File: src/rtl/sdram_tmg_ref_gen_if.sv
// Control/status bundle between an SDRAM command sequencer and its timing/refresh generator.
// The master drives the phase, read and refresh-ack strobes; the slave returns the timing status.
interface sdram_tmg_ref_gen_if;
  logic       phase_start;
  logic [2:0] phase_sel;
  logic [7:0] phase_len;
  logic       rd_start;
  logic       ref_ack;
  logic       done_pwrup;
  logic       phase_busy;
  logic       phase_done;
  logic       rd_valid;
  logic       ref_req;
  logic       ref_urgent;
  logic [3:0] ref_pend;
  logic       ref_ovf;

  modport master (
    output phase_start, phase_sel, phase_len, rd_start, ref_ack,
    input  done_pwrup, phase_busy, phase_done, rd_valid, ref_req, ref_urgent, ref_pend, ref_ovf
  );

  modport slave (
    input  phase_start, phase_sel, phase_len, rd_start, ref_ack,
    output done_pwrup, phase_busy, phase_done, rd_valid, ref_req, ref_urgent, ref_pend, ref_ovf
  );
endinterface

File: src/rtl/sdram_tmg_ref_gen.sv
// SDRAM timing helper: power-up wait, refresh scheduling, phase timer and read-valid pipeline.
// All outputs are decodes of registers (one-cycle reaction to strobes); no backpressure, strobes are never stalled.
module sdram_tmg_ref_gen #(
  parameter int PWRUP_CYC    = 26667,
  parameter int REF_PERIOD   = 1040,
  parameter int REF_MAX_PEND = 8,
  parameter int REF_URG_TH   = 6,
  parameter int TRP          = 3,
  parameter int TRFC         = 9,
  parameter int TMRD         = 2,
  parameter int TRCD         = 3,
  parameter int TWR          = 2,
  parameter int TDAL         = 5,
  parameter int CL           = 3,
  parameter int BL           = 4
) (
  input logic                clk,
  input logic                rst_n,
  sdram_tmg_ref_gen_if.slave bus
);

  localparam int PW_W = $clog2(PWRUP_CYC + 1);
  localparam int RP_W = $clog2(REF_PERIOD + 1);

  logic [PW_W-1:0] pwr_cnt_q, pwr_cnt_d;
  logic [RP_W-1:0] ref_cnt_q, ref_cnt_d;
  logic [3:0]      ref_pend_q, ref_pend_d;
  logic            ref_ovf_q, ref_ovf_d;
  logic [7:0]      ph_cnt_q, ph_cnt_d;
  logic [CL-1:0]   dl_q, dl_d;
  logic [3:0]      burst_q, burst_d;

  logic            pwrup_done;
  logic            ref_tick;
  logic [7:0]      ph_len_sel;
  logic [7:0]      ph_len;

  assign pwrup_done = (pwr_cnt_q == PW_W'(PWRUP_CYC));
  assign ref_tick   = pwrup_done && (ref_cnt_q == RP_W'(REF_PERIOD - 1));

  always_comb begin
    pwr_cnt_d = pwrup_done ? pwr_cnt_q : pwr_cnt_q + PW_W'(1);

    ref_cnt_d = '0;
    if (pwrup_done && !ref_tick) ref_cnt_d = ref_cnt_q + RP_W'(1);
  end

  // A tick and an ack in the same cycle cancel out, so neither moves the count.
  always_comb begin
    ref_pend_d = ref_pend_q;
    ref_ovf_d  = ref_ovf_q;
    if (ref_tick && !bus.ref_ack) begin
      if (ref_pend_q == 4'(REF_MAX_PEND)) ref_ovf_d = 1'b1;
      else                                ref_pend_d = ref_pend_q + 4'd1;
    end else if (bus.ref_ack && !ref_tick) begin
      if (ref_pend_q != 4'd0) ref_pend_d = ref_pend_q - 4'd1;
    end
  end

  always_comb begin
    ph_len_sel = '0;
    case (bus.phase_sel)
      3'd0:    ph_len_sel = 8'(TRP);
      3'd1:    ph_len_sel = 8'(TRFC);
      3'd2:    ph_len_sel = 8'(TMRD);
      3'd3:    ph_len_sel = 8'(TRCD);
      3'd4:    ph_len_sel = 8'(TWR);
      3'd5:    ph_len_sel = 8'(TDAL);
      3'd6:    ph_len_sel = 8'(BL);
      default: ph_len_sel = bus.phase_len;
    endcase
    ph_len = (ph_len_sel == 8'd0) ? 8'd1 : ph_len_sel;
  end

  // Remaining cycles of the phase; 1 marks the final (done) cycle, and a restart simply reloads.
  always_comb begin
    ph_cnt_d = '0;
    if (bus.phase_start)        ph_cnt_d = ph_len;
    else if (ph_cnt_q != 8'd0)  ph_cnt_d = ph_cnt_q - 8'd1;
  end

  // CL-deep delay line feeds a burst counter that any newer read reloads.
  always_comb begin
    dl_d    = '0;
    dl_d[0] = bus.rd_start;
    for (int i = 1; i < CL; i++) dl_d[i] = dl_q[i-1];

    burst_d = '0;
    if (dl_q[CL-1])            burst_d = 4'(BL);
    else if (burst_q != 4'd0)  burst_d = burst_q - 4'd1;
  end

  always_ff @(posedge clk or negedge rst_n) begin
    if (!rst_n) begin
      pwr_cnt_q  <= '0;
      ref_cnt_q  <= '0;
      ref_pend_q <= '0;
      ref_ovf_q  <= 1'b0;
      ph_cnt_q   <= '0;
      dl_q       <= '0;
      burst_q    <= '0;
    end else begin
      pwr_cnt_q  <= pwr_cnt_d;
      ref_cnt_q  <= ref_cnt_d;
      ref_pend_q <= ref_pend_d;
      ref_ovf_q  <= ref_ovf_d;
      ph_cnt_q   <= ph_cnt_d;
      dl_q       <= dl_d;
      burst_q    <= burst_d;
    end
  end

  assign bus.done_pwrup = pwrup_done;
  assign bus.phase_busy = (ph_cnt_q != 8'd0);
  assign bus.phase_done = (ph_cnt_q == 8'd1);
  assign bus.rd_valid   = (burst_q != 4'd0);
  assign bus.ref_pend   = ref_pend_q;
  assign bus.ref_req    = (ref_pend_q != 4'd0);
  assign bus.ref_urgent = (ref_pend_q >= 4'(REF_URG_TH));
  assign bus.ref_ovf    = ref_ovf_q;

endmodule
File: src/flat_wrapper.sv
// flat-port wrapper written by rule: the top's interface ports become plain ports
module sdram_tmg_ref_gen_flat 
#(
  parameter int PWRUP_CYC    = 26667,
  parameter int REF_PERIOD   = 1040,
  parameter int REF_MAX_PEND = 8,
  parameter int REF_URG_TH   = 6,
  parameter int TRP          = 3,
  parameter int TRFC         = 9,
  parameter int TMRD         = 2,
  parameter int TRCD         = 3,
  parameter int TWR          = 2,
  parameter int TDAL         = 5,
  parameter int CL           = 3,
  parameter int BL           = 4
)
  (clk, rst_n, bus_phase_start, bus_phase_sel, bus_phase_len, bus_rd_start, bus_ref_ack, bus_done_pwrup, bus_phase_busy, bus_phase_done, bus_rd_valid, bus_ref_req, bus_ref_urgent, bus_ref_pend, bus_ref_ovf);
  sdram_tmg_ref_gen_if bus_i ();
  input logic clk;
  input logic rst_n;
  input wire logic [$bits(bus_i.phase_start)-1:0] bus_phase_start;
  input wire logic [$bits(bus_i.phase_sel)-1:0] bus_phase_sel;
  input wire logic [$bits(bus_i.phase_len)-1:0] bus_phase_len;
  input wire logic [$bits(bus_i.rd_start)-1:0] bus_rd_start;
  input wire logic [$bits(bus_i.ref_ack)-1:0] bus_ref_ack;
  output wire logic [$bits(bus_i.done_pwrup)-1:0] bus_done_pwrup;
  output wire logic [$bits(bus_i.phase_busy)-1:0] bus_phase_busy;
  output wire logic [$bits(bus_i.phase_done)-1:0] bus_phase_done;
  output wire logic [$bits(bus_i.rd_valid)-1:0] bus_rd_valid;
  output wire logic [$bits(bus_i.ref_req)-1:0] bus_ref_req;
  output wire logic [$bits(bus_i.ref_urgent)-1:0] bus_ref_urgent;
  output wire logic [$bits(bus_i.ref_pend)-1:0] bus_ref_pend;
  output wire logic [$bits(bus_i.ref_ovf)-1:0] bus_ref_ovf;
  assign bus_i.phase_start = bus_phase_start;
  assign bus_i.phase_sel = bus_phase_sel;
  assign bus_i.phase_len = bus_phase_len;
  assign bus_i.rd_start = bus_rd_start;
  assign bus_i.ref_ack = bus_ref_ack;
  assign bus_done_pwrup = bus_i.done_pwrup;
  assign bus_phase_busy = bus_i.phase_busy;
  assign bus_phase_done = bus_i.phase_done;
  assign bus_rd_valid = bus_i.rd_valid;
  assign bus_ref_req = bus_i.ref_req;
  assign bus_ref_urgent = bus_i.ref_urgent;
  assign bus_ref_pend = bus_i.ref_pend;
  assign bus_ref_ovf = bus_i.ref_ovf;
  sdram_tmg_ref_gen #(.PWRUP_CYC(PWRUP_CYC), .REF_PERIOD(REF_PERIOD), .REF_MAX_PEND(REF_MAX_PEND), .REF_URG_TH(REF_URG_TH), .TRP(TRP), .TRFC(TRFC), .TMRD(TMRD), .TRCD(TRCD), .TWR(TWR), .TDAL(TDAL), .CL(CL), .BL(BL)) u_core (.clk(clk), .rst_n(rst_n), .bus(bus_i));
endmodule
File: config.mk
export PLATFORM = ihp-sg13g2
export DESIGN_NAME = sdram_tmg_ref_gen_flat
export DESIGN_NICKNAME = d
export VERILOG_FILES = /design/src/rtl/sdram_tmg_ref_gen_if.sv /design/src/rtl/sdram_tmg_ref_gen.sv /design/src/flat_wrapper.sv
export SDC_FILE = /design/constraint.sdc
export NUM_CORES = 1
export LEC_CHECK = 0
export BUFFER_PORTS_ARGS = -buffer_cell sg13g2_buf_1
export CAP_MARGIN = 10
export CORE_ASPECT_RATIO = 1.5
export CORE_UTILIZATION = 50
export DETAILED_ROUTE_END_ITERATION = 12
export HOLD_SLACK_MARGIN = 0.03
export PLACE_DENSITY = 0.72
export SYNTH_ARGS = -nofsm -noshare
export SYNTH_HDL_FRONTEND = slang
export SYNTH_SLANG_ARGS = --single-unit
export TNS_END_PERCENT = 100
File: constraint.sdc
create_clock -name clk -period 1.78 [get_ports clk]
set_clock_uncertainty 0.15 [all_clocks]
set_input_delay 0.356 -clock clk [delete_from_list [all_inputs] [get_ports clk]]
set_output_delay 0.356 -clock clk [all_outputs]
set_load 0.005 [all_outputs]
==> flow_summary.json, run 1 <==
{
  "cts_tree": "done",
  "crit_type": "register to output port",
  "drv_fanout": 0,
  "grt_pass1_wl_um": 9770,
  "cts_buffer_depth": 2,
  "crit_start": "u_core.pwr_cnt_q[11]",
  "vias": 1628,
  "ys_seq_area_share_pct": 55.4,
  "wl_metal3_um": 2320,
  "fill_cells": 421,
  "fin_area_um2": 4490,
  "drc": 0,
  "cts_buffers": 9,
  "num_antenna_cells": 0,
  "synthSimpleGateAreaFrac_pct": 24.3,
  "final_common_cell": "dfrbpq_1",
  "ant_nets": 0,
  "synth_area_per_cell_um2": 18.3,
  "yosys_warnings": 1,
  "synthMuxAreaShare_pct": 0.491,
  "max_stage_delay_ns": 0.26,
  "crit_chain": "nand2b_1 -> or4_1 -> or2_2 -> inv_2 -> buf_1",
  "grt_usage_pct": 5.57,
  "synth_compound_area_share_pct": 6.70,
  "hp-class": "register to register",
  "htreeDepth": 3,
  "reg2reg_from": "u_core.ref_cnt_q[0]",
  "p_per_area_nw_per_um2": 507,
  "clkLatencyLatePin_ns": 0.23,
  "metal2Wirelength_um": 3470,
  "overflow": 0,
  "synth_top_area_share_pct": 55.4,
  "outcome": "finished, final reports clean",
  "setup_viol": 0,
  "yosysTopAreaCell": "dfrbpq_1",
  "synth_fp_nets": 238,
  "hpwl_um": 4530,
  "synth_flop_cell": "dfrbpq_1",
  "fin_cells": 271,
  "ios": 27,
  "max_slew_margin_pct": 88.6,
  "dpl_cell_area_um2": 4320,
  "synth_comb_area_leader": "simple AND/OR/NAND/NOR gates",
  "drtPass1Iterations": 4,
  "layout_common_cells": "46 x dfrbpq_1, 38 x buf_1, 20 x nor2_1, 20 x nand2_1, 16 x xnor2_1",
  "tap_cells": 0,
  "maxCapViolCount": 0,
  "die_h_um": 145,
  "core_area_um2": 7720,
  "layout_min_cycle_time_ns": 1.65,
  "rsz0062_at_grt": "false",
  "r2r-end": "u_core.bus.ref_pend[3]",
  "yosys_register_bits": 46,
  "routed_wl_um": 5890,
  "maxSlewViolCount": 0,
  "rows": 28,
  "required_ns": 1.27,
  "drt-initial-drc-count": 97,
  "synthXorXnorAreaFrac_pct": 11.1,
  "critPathCaptureType": "output port",
  "r2r_cells": 5,
  "fp.dieW_um": 109,
  "areaGrowthSynthToFinish_pct": 10.5,
  "start_kind": "register",
  "worst_pin_slew_ns": 0.285,
  "root_buffer": "buf_4",
  "highest_layer": "Metal4",
  "utilization_pct": 58.2,
  "place_congestion": 0.498,
  "netlist_area_um2": 4060,
  "ys_types": 32,
  "clk_pin_slew_ns": 0.04,
  "finalCritPeriodShare_pct": 92.8,
  "io_buffer_count": 26,
  "wl_per_cell_um": 21.7,
  "syn_inst": 222,
  "viasPerCell": 6.01,
  "die-area_um2": 15800,
  "start_util_pct": 52.6,
  "synthTopCellsByArea": "dfrbpq_1 55%, xnor2_1 5.7%, xor2_1 5.4%, nand2_1 3.6%, nor2_1 3.6%",
  "grt_pass1_vias": 1639,
  "metal4_length_um": 102,
  "arrival_ns": 1.15,
  "endpoint": "bus_done_pwrup",
  "final_hold_viol_count": 0,
  "p_leak_nw": 220,
  "ir_drop_mv": 3.40,
  "crit_fanout": 7,
  "grt_max_degree": 9,
  "ff2ff_setup_slack_ns": 0.33,
  "numClockSinks": 46,
  "drive_above_1_share_pct": 6.27,
  "placedCellCount": 257,
  "nNetsFinal": 287,
  "max_freq_mhz": 605,
  "critPathSlowestCell": "or4_1",
  "fin_tns_setup_ns": 0,
  "grt_antenna_before_repair": 0
}
==> cell families (layout without fill, tap and decap cells) <==
kind of cell | count (synthesis) | count (layout)
compound gates | 26 | 26
xor+xnor | 31 | 31
flops | 46 | 46
simple gates | 106 | 106
buf+inv | 12 | 61
mux | 1 | 1
==> worst max-delay path, delay by kind of cell (launching register included) <==
kind | cells | cell delay (ns)
flops | 1 | 0.24
simple gates | 3 | 0.54
buf+inv | 2 | 0.14
==> cells in the mapped netlist, drive strengths merged (3+ instances only) <==
| cell type | instances |
|---|---|
| and4 | 4 |
| o21ai | 14 |
| nor4 | 5 |
| a21oi | 3 |
| xnor2 | 16 |
| and2 | 7 |
| nand4 | 5 |
| nor2 | 20 |
| or4 | 3 |
| a21o | 5 |
| nand2b | 5 |
| or2 | 3 |
| nand2 | 21 |
| nor3 | 13 |
| nand3b | 3 |
| xor2 | 15 |
| nor2b | 4 |
| inv | 10 |
| dfrbpq | 46 |
| nand3 | 10 |
| a221oi | 3 |
==> state kept, by name (all words and copies together) (netlist names) <==
name,cells
u_core.pwr_cnt_q,15
u_core.ref_cnt_q,11
u_core.ph_cnt_q,8
u_core.burst_q,4
u_core.bus.ref_pend,4
u_core.dl_q,3
u_core.bus.ref_ovf,1
==> where the power goes <==
group	internal (mW)	total, mW	switching (mW)
sequential	1.51	1.56	0.0567
combinational	0.147	0.306	0.159
clock	0.189	0.405	0.216
==> final cells by class <==
type                       instances  area (µm²)  area share [%]
clock inverter                     2        10.9           0.242
inverter                          10        56.2            1.25
timing repair buffer              40         307            6.83
sequential                        46        2250            50.2
clock buffer                       9         131            2.91
multi-input combinational        164        1730            38.6
==> worst min-delay path by stage <==
stage,start,to,slack [ns],cells after the start
detailed placement,u_core.dl_q[0],u_core.dl_q[1],0.04,0
global route,u_core.dl_q[0],u_core.dl_q[1],0.06,0
finish,u_core.dl_q[1],u_core.dl_q[2],0.05,0
CTS,bus_rd_start,u_core.dl_q[0],0.05,1
floorplan,u_core.dl_q[0],u_core.dl_q[1],0.03,0
global placement,u_core.dl_q[0],u_core.dl_q[1],0.04,0
==> routing by layer <==
| metal | track usage [%] | up-vias |
|---|---|---|
| Metal4 | 0 | 0 |
| Metal3 | 7.19 | 14 |
| Metal5 | 0 | - |
| Metal2 | 16.4 | 707 |
| Metal1 | - | 907 |
==> per-stage QoR <==
step | hold slack, ns | setup slack [ns] | total power [mW]
floorplan | 0.0336 | 0.475 | 1.78
global placement | 0.0369 | 0.351 | 1.88
detailed placement | 0.0395 | 0.326 | 1.89
CTS | 0.0472 | 0.0711 | 2.29
global route | 0.0554 | 0.0182 | 2.37
finish | 0.0490 | 0.127 | 2.27
==> repair_timing <==
| item | in CTS | in global routing |
|---|---|---|
| gates resized for setup | 0 | 1 |
| hold endpoints to repair | 0 | 1 |
| hold buffers | 0 | 1 |
| setup endpoints to repair | 0 | 1 |
| setup buffers | 0 | 2 |
No activity file was read; power rests on OpenSTA's default activity.
==> run 2, diff against run 1 <==
--- a/config.mk
+++ b/config.mk
@@ -8,10 +8,10 @@
 export BUFFER_PORTS_ARGS = -buffer_cell sg13g2_buf_1
 export CAP_MARGIN = 10
 export CORE_ASPECT_RATIO = 1.5
-export CORE_UTILIZATION = 50
+export CORE_UTILIZATION = 57
 export DETAILED_ROUTE_END_ITERATION = 12
 export HOLD_SLACK_MARGIN = 0.03
-export PLACE_DENSITY = 0.72
+export PLACE_DENSITY = 0.8
 export SYNTH_ARGS = -nofsm -noshare
 export SYNTH_HDL_FRONTEND = slang
 export SYNTH_SLANG_ARGS = --single-unit
==> flow_summary.json, run 2 (synthesis results as in run 1) <==
{
  "start_kind": "register",
  "tap_cells": 0,
  "required_ns": 1.27,
  "nNetsFinal": 286,
  "maxSlewViolCount": 0,
  "critPathCaptureType": "output port",
  "drv_fanout": 0,
  "p_per_area_nw_per_um2": 507,
  "crit_type": "register to output port",
  "place_congestion": 0.527,
  "num_antenna_cells": 0,
  "core_area_um2": 6750,
  "viasPerCell": 6.16,
  "clk_pin_slew_ns": 0.05,
  "rsz0062_at_grt": "false",
  "crit_fanout": 7,
  "cts_tree": "done",
  "drt-initial-drc-count": 98,
  "layout_min_cycle_time_ns": 1.66,
  "grt_usage_pct": 6.10,
  "routed_wl_um": 5710,
  "layout_common_cells": "46 x dfrbpq_1, 37 x buf_1, 20 x nor2_1, 20 x nand2_1, 16 x xnor2_1",
  "clkLatencyLatePin_ns": 0.23,
  "grt_antenna_before_repair": 0,
  "arrival_ns": 1.15,
  "ios": 27,
  "wl_per_cell_um": 21.1,
  "swShare_pct": 18.8,
  "ff2ff_setup_slack_ns": 0.32,
  "numClockSinks": 46,
  "ant_nets": 0,
  "worstHoldEndpoint": "u_core.dl_q[1]",
  "clockPowerShare_pct": 17.8,
  "top_regs": "u_core.pwr_cnt_q: 15 flops, u_core.ref_cnt_q: 11 flops, u_core.ph_cnt_q: 8 flops",
  "internal-power_mw": 1.84,
  "outcome": "finished, final reports clean",
  "min_from": "u_core.dl_q[0]",
  "setup_viol": 0,
  "max_slew_margin_pct": 87.8,
  "fin_tns_setup_ns": 0,
  "areaGrowthSynthToFinish_pct": 10.0,
  "drive_above_1_share_pct": 6.67,
  "die-area_um2": 14400,
  "grt_pass1_wl_um": 9810,
  "htreeDepth": 3,
  "final_hold_viol_count": 0,
  "finalCritPeriodShare_pct": 93.2,
  "r2r-end": "u_core.bus.ref_pend[3]",
  "ir_drop_mv": 4.56,
  "final_common_cell": "dfrbpq_1",
  "max_freq_mhz": 603,
  "reg2reg_from": "u_core.ref_cnt_q[0]",
  "vias": 1663,
  "drc": 0,
  "hpwl_um": 4380,
  "io_buffer_count": 26,
  "fp.dieW_um": 104,
  "worst_pin_slew_ns": 0.306,
  "drtPass1Iterations": 4,
  "hp-class": "register to register",
  "holdPathStages": 0,
  "utilization_pct": 66.3,
  "dpl_cell_area_um2": 4320,
  "grt_max_degree": 9,
  "grt_pass1_vias": 1690,
  "rows": 26,
  "comb_power_share_pct": 13.4,
  "overflow": 0,
  "root_buffer": "buf_4",
  "maxCapViolCount": 0,
  "p_seq_share_pct": 68.7,
  "cts_buffer_depth": 2,
  "totalPowerFinal_mw": 2.27,
  "p_leak_nw": 160,
  "regMostFlops": "u_core.pwr_cnt_q",
  "start_util_pct": 60.2,
  "r2r_cells": 5,
  "fin_area_um2": 4470,
  "netSwitchingPower_mw": 0.426,
  "die_h_um": 138,
  "cts_buffers": 9,
  "largest_reg_flops": 15
}
==> run 2: cell types whose count changed in the layout (fill, tap and decap cells not counted) <==
| cell | delta |
|---|---|
| buf_1 | -1 |
| dlygate4sd3_1 | -1 |
| buf_4 | -1 |
| buf_2 | +2 |
==> run 2: layout make-up <==
type,instances,area [µm²]
Fill cell,340,2280
Sequential cell,46,2250
Multi-Input combinational cell,164,1730
Timing Repair Buffer,39,287
Clock buffer,9,131
Inverter,10,56.2
Clock inverter,2,10.9
==> run 2: how the worst max path moves through the flow <==
stage	start	end	slack (ns)	cells past startpoint
6_report	u_core.pwr_cnt_q[11]	bus_done_pwrup	0.12	5
5_1_grt	u_core.pwr_cnt_q[11]	bus_done_pwrup	0.02	5
4_1_cts	u_core.pwr_cnt_q[8]	bus_done_pwrup	0.06	5
3_5_place_dp	u_core.pwr_cnt_q[8]	bus_done_pwrup	0.32	5
3_3_place_gp	u_core.pwr_cnt_q[8]	bus_done_pwrup	0.34	5
2_1_floorplan	u_core.ref_cnt_q[0]	u_core.bus.ref_pend[0]	0.48	5
==> run 2: timing repair <==
action                     4_1_cts  5_1_grt
setup endpoints to repair        0        1
setup buffers                    0        1
hold buffers                     0        0
resized for setup                0        1
==> run 2: critical path: stages (launching register included) <==
cell and delay, ns:
dfrbpq_1 0.24, nand2b_1 0.08, or4_1 0.26, or2_2 0.20, inv_2 0.06, buf_1 0.09
==> run 2: per-layer routing <==
metal | share of wire [%] | wire length [µm] | vias to the layer above | global-route usage, %
Metal1 | - | - | 903 | -
Metal4 | 2.4 | 136 | 0 | 0
Metal5 | 0 | 0 | - | 0
Metal2 | 57 | 3260 | 726 | 17.1
Metal3 | 41 | 2320 | 34 | 8.36
==> run 2: through the flow <==
step / cells / worst slack, ns / hold WS, ns
finish: 270 / 0.121 / 0.0501
global route: 270 / 0.0155 / 0.0445
CTS: 269 / 0.0620 / 0.0505
detailed placement: 258 / 0.316 / 0.0390
global placement: 258 / 0.341 / 0.0346
floorplan: 222 / 0.475 / 0.0336
==> run 2: power groups by stage <==
stage               Combinational, mW  Clock [mW]  Sequential, mW
global route                    0.349       0.457            1.57
floorplan                       0.204           0            1.57
global placement                0.304           0            1.57
detailed placement              0.307           0            1.58
finish                          0.305       0.404            1.56
CTS                             0.310       0.418            1.56
==> run 3, diff against run 2 <==
--- a/config.mk
+++ b/config.mk
@@ -5,13 +5,13 @@
 export SDC_FILE = /design/constraint.sdc
 export NUM_CORES = 1
 export LEC_CHECK = 0
-export BUFFER_PORTS_ARGS = -buffer_cell sg13g2_buf_1
 export CAP_MARGIN = 10
 export CORE_ASPECT_RATIO = 1.5
-export CORE_UTILIZATION = 57
+export CORE_UTILIZATION = 55
 export DETAILED_ROUTE_END_ITERATION = 12
+export DONT_BUFFER_PORTS = 1
 export HOLD_SLACK_MARGIN = 0.03
-export PLACE_DENSITY = 0.8
+export PLACE_DENSITY = 0.74
 export SYNTH_ARGS = -nofsm -noshare
 export SYNTH_HDL_FRONTEND = slang
 export SYNTH_SLANG_ARGS = --single-unit
==> constraint.sdc (replaced) <==
create_clock -name clk -period 1.8 [get_ports clk]
set_clock_uncertainty 0.15 [all_clocks]
set_input_delay 0.36 -clock clk [delete_from_list [all_inputs] [get_ports clk]]
set_output_delay 0.36 -clock clk [all_outputs]
set_load 0.005 [all_outputs]
==> flow_summary.json, run 3 (synthesis results as in run 1) <==
{
  "top_regs": "u_core.pwr_cnt_q: 15 flops, u_core.ref_cnt_q: 11 flops, u_core.ph_cnt_q: 8 flops",
  "layout_min_cycle_time_ns": 1.65,
  "areaGrowthSynthToFinish_pct": 3.66,
  "placedCellCount": 222,
  "final_common_cell": "dfrbpq_1",
  "cts_resized": 0,
  "fin_ws_ns": 0.145,
  "max_freq_mhz": 604,
  "clkLatencyLatePin_ns": 0.23,
  "internal-power_mw": 1.80,
  "grt_antenna_before_repair": 0,
  "drv_fanout": 0,
  "ir_drop_mv": 3.39,
  "numClockSinks": 46,
  "place_congestion": 0.516,
  "crit_fanout": 7,
  "root_buffer": "buf_4",
  "io_buffer_count": 0,
  "clockPowerShare_pct": 18.2,
  "netSwitchingPower_mw": 0.391,
  "maxSlewViolCount": 0,
  "cts_buffer_depth": 2,
  "fin_area_um2": 4210,
  "preCtsSetupSlack_ns": 0.358,
  "start_kind": "register",
  "swShare_pct": 17.9,
  "layout_common_cells": "46 x dfrbpq_1, 20 x nor2_1, 20 x nand2_1, 16 x xnor2_1, 15 x xor2_1",
  "viasPerCell": 6.49,
  "tap_cells": 0,
  "wl_per_cell_um": 23.3,
  "p_per_area_nw_per_um2": 519,
  "grt_pass1_vias": 1526,
  "num_antenna_cells": 0,
  "comb_power_share_pct": 11.0,
  "routed_wl_um": 5450,
  "overflow": 0,
  "die-area_um2": 14800,
  "totalPowerFinal_mw": 2.19,
  "finalCritPeriodShare_pct": 91.9,
  "largest_reg_flops": 15,
  "max_stage_delay_ns": 0.24,
  "final_hold_viol_count": 0,
  "core_area_um2": 7100,
  "grt_max_degree": 47,
  "maxCapViolCount": 0,
  "cts_buffers": 9,
  "critPathCaptureType": "output port",
  "start_util_pct": 57.2,
  "rows": 27,
  "outcome": "finished, final reports clean",
  "utilization_pct": 59.3,
  "die_h_um": 140,
  "drc": 0,
  "hp-class": "register to register",
  "ant_nets": 0,
  "grt_pass1_wl_um": 9120,
  "htreeDepth": 3,
  "rsz0062_at_grt": "false",
  "cts_tree": "done",
  "grt_usage_pct": 5.66,
  "drt-initial-drc-count": 139,
  "vias": 1518,
  "fin_tns_setup_ns": 0,
  "required_ns": 1.29,
  "arrival_ns": 1.14,
  "ios": 27,
  "clk_pin_slew_ns": 0.05,
  "crit_chain": "nor3_1 -> nand4_1 -> or2_1 -> inv_2",
  "drive_above_1_share_pct": 6.41,
  "max_slew_margin_pct": 88.1,
  "regMostFlops": "u_core.pwr_cnt_q",
  "drtPass1Iterations": 4,
  "timing.hold.ws_ns": 0.0456,
  "critPathSlowestCell": "nand4_1",
  "p_seq_share_pct": 70.8,
  "fp.dieW_um": 105,
  "nNetsFinal": 250,
  "fin_cells": 234,
  "hpwl_um": 4010,
  "dpl_cell_area_um2": 4060,
  "worst_pin_slew_ns": 0.298,
  "p_leak_nw": 199,
  "setup_viol": 0,
  "crit_type": "register to output port"
}
==> run 3: cell types whose count changed in the layout (fill, tap and decap cells not counted), sizes merged <==
cell	change
buf	-37
dlygate4sd3	+1
==> run 3: power groups by stage <==
stage	sequential (mW)	combinational, mW	clock, mW
5_1_grt	1.56	0.276	0.452
2_1_floorplan	1.55	0.201	0
3_5_place_dp	1.57	0.240	0
4_1_cts	1.55	0.244	0.413
3_3_place_gp	1.57	0.238	0
6_report	1.55	0.241	0.398
==> run 3: final cells by class <==
| class | instances | area, µm² |
|---|---|---|
| Fill cell | 368 | 2890 |
| Sequential cell | 46 | 2250 |
| Multi-Input combinational cell | 164 | 1730 |
| Clock buffer | 9 | 131 |
| Inverter | 10 | 56.2 |
| Timing Repair Buffer | 3 | 30.8 |
| Clock inverter | 2 | 10.9 |
==> run 3: timing repair <==
item / in CTS / in global routing
setup buffers: 0 / 0
hold buffers: 1 / 0
endpoints found under the hold margin: 1 / 0
==> run 3: routing by layer <==
layer | routed length (µm) | up-vias | global-route usage (%) | share of wire, %
Metal1 | - | 830 | - | -
Metal2 | 3100 | 664 | 15.3 | 57
Metal3 | 2200 | 24 | 8.18 | 40
Metal4 | 145 | 0 | 0 | 2.7
Metal5 | 0 | - | 0 | 0
==> run 3: path summary, 6_finish.rpt <==
kind / slack, ns / endpoint / cells past startpoint / start
setup reg to reg: 0.35 / u_core.bus.ref_pend[2] / 5 / u_core.ref_cnt_q[0]
max in group asynchronous: 1.37 / u_core.pwr_cnt_q[8] / 0 / rst_n
hold / removal: 0.05 / u_core.dl_q[1] / 0 / u_core.dl_q[0]
hold reg to reg: 0.05 / u_core.dl_q[1] / 0 / u_core.dl_q[0]
setup / recovery: 0.15 / bus_done_pwrup / 4 / u_core.pwr_cnt_q[9]
min in group asynchronous: 0.08 / u_core.pwr_cnt_q[11] / 0 / rst_n
==> run 3: worst max-delay path: cells and delay by family, from the launching register on <==
family                 cells  cell delay (ns)
buffers and inverters      1             0.09
flip-flops                 1             0.22
AND/OR/NAND/NOR            3             0.61
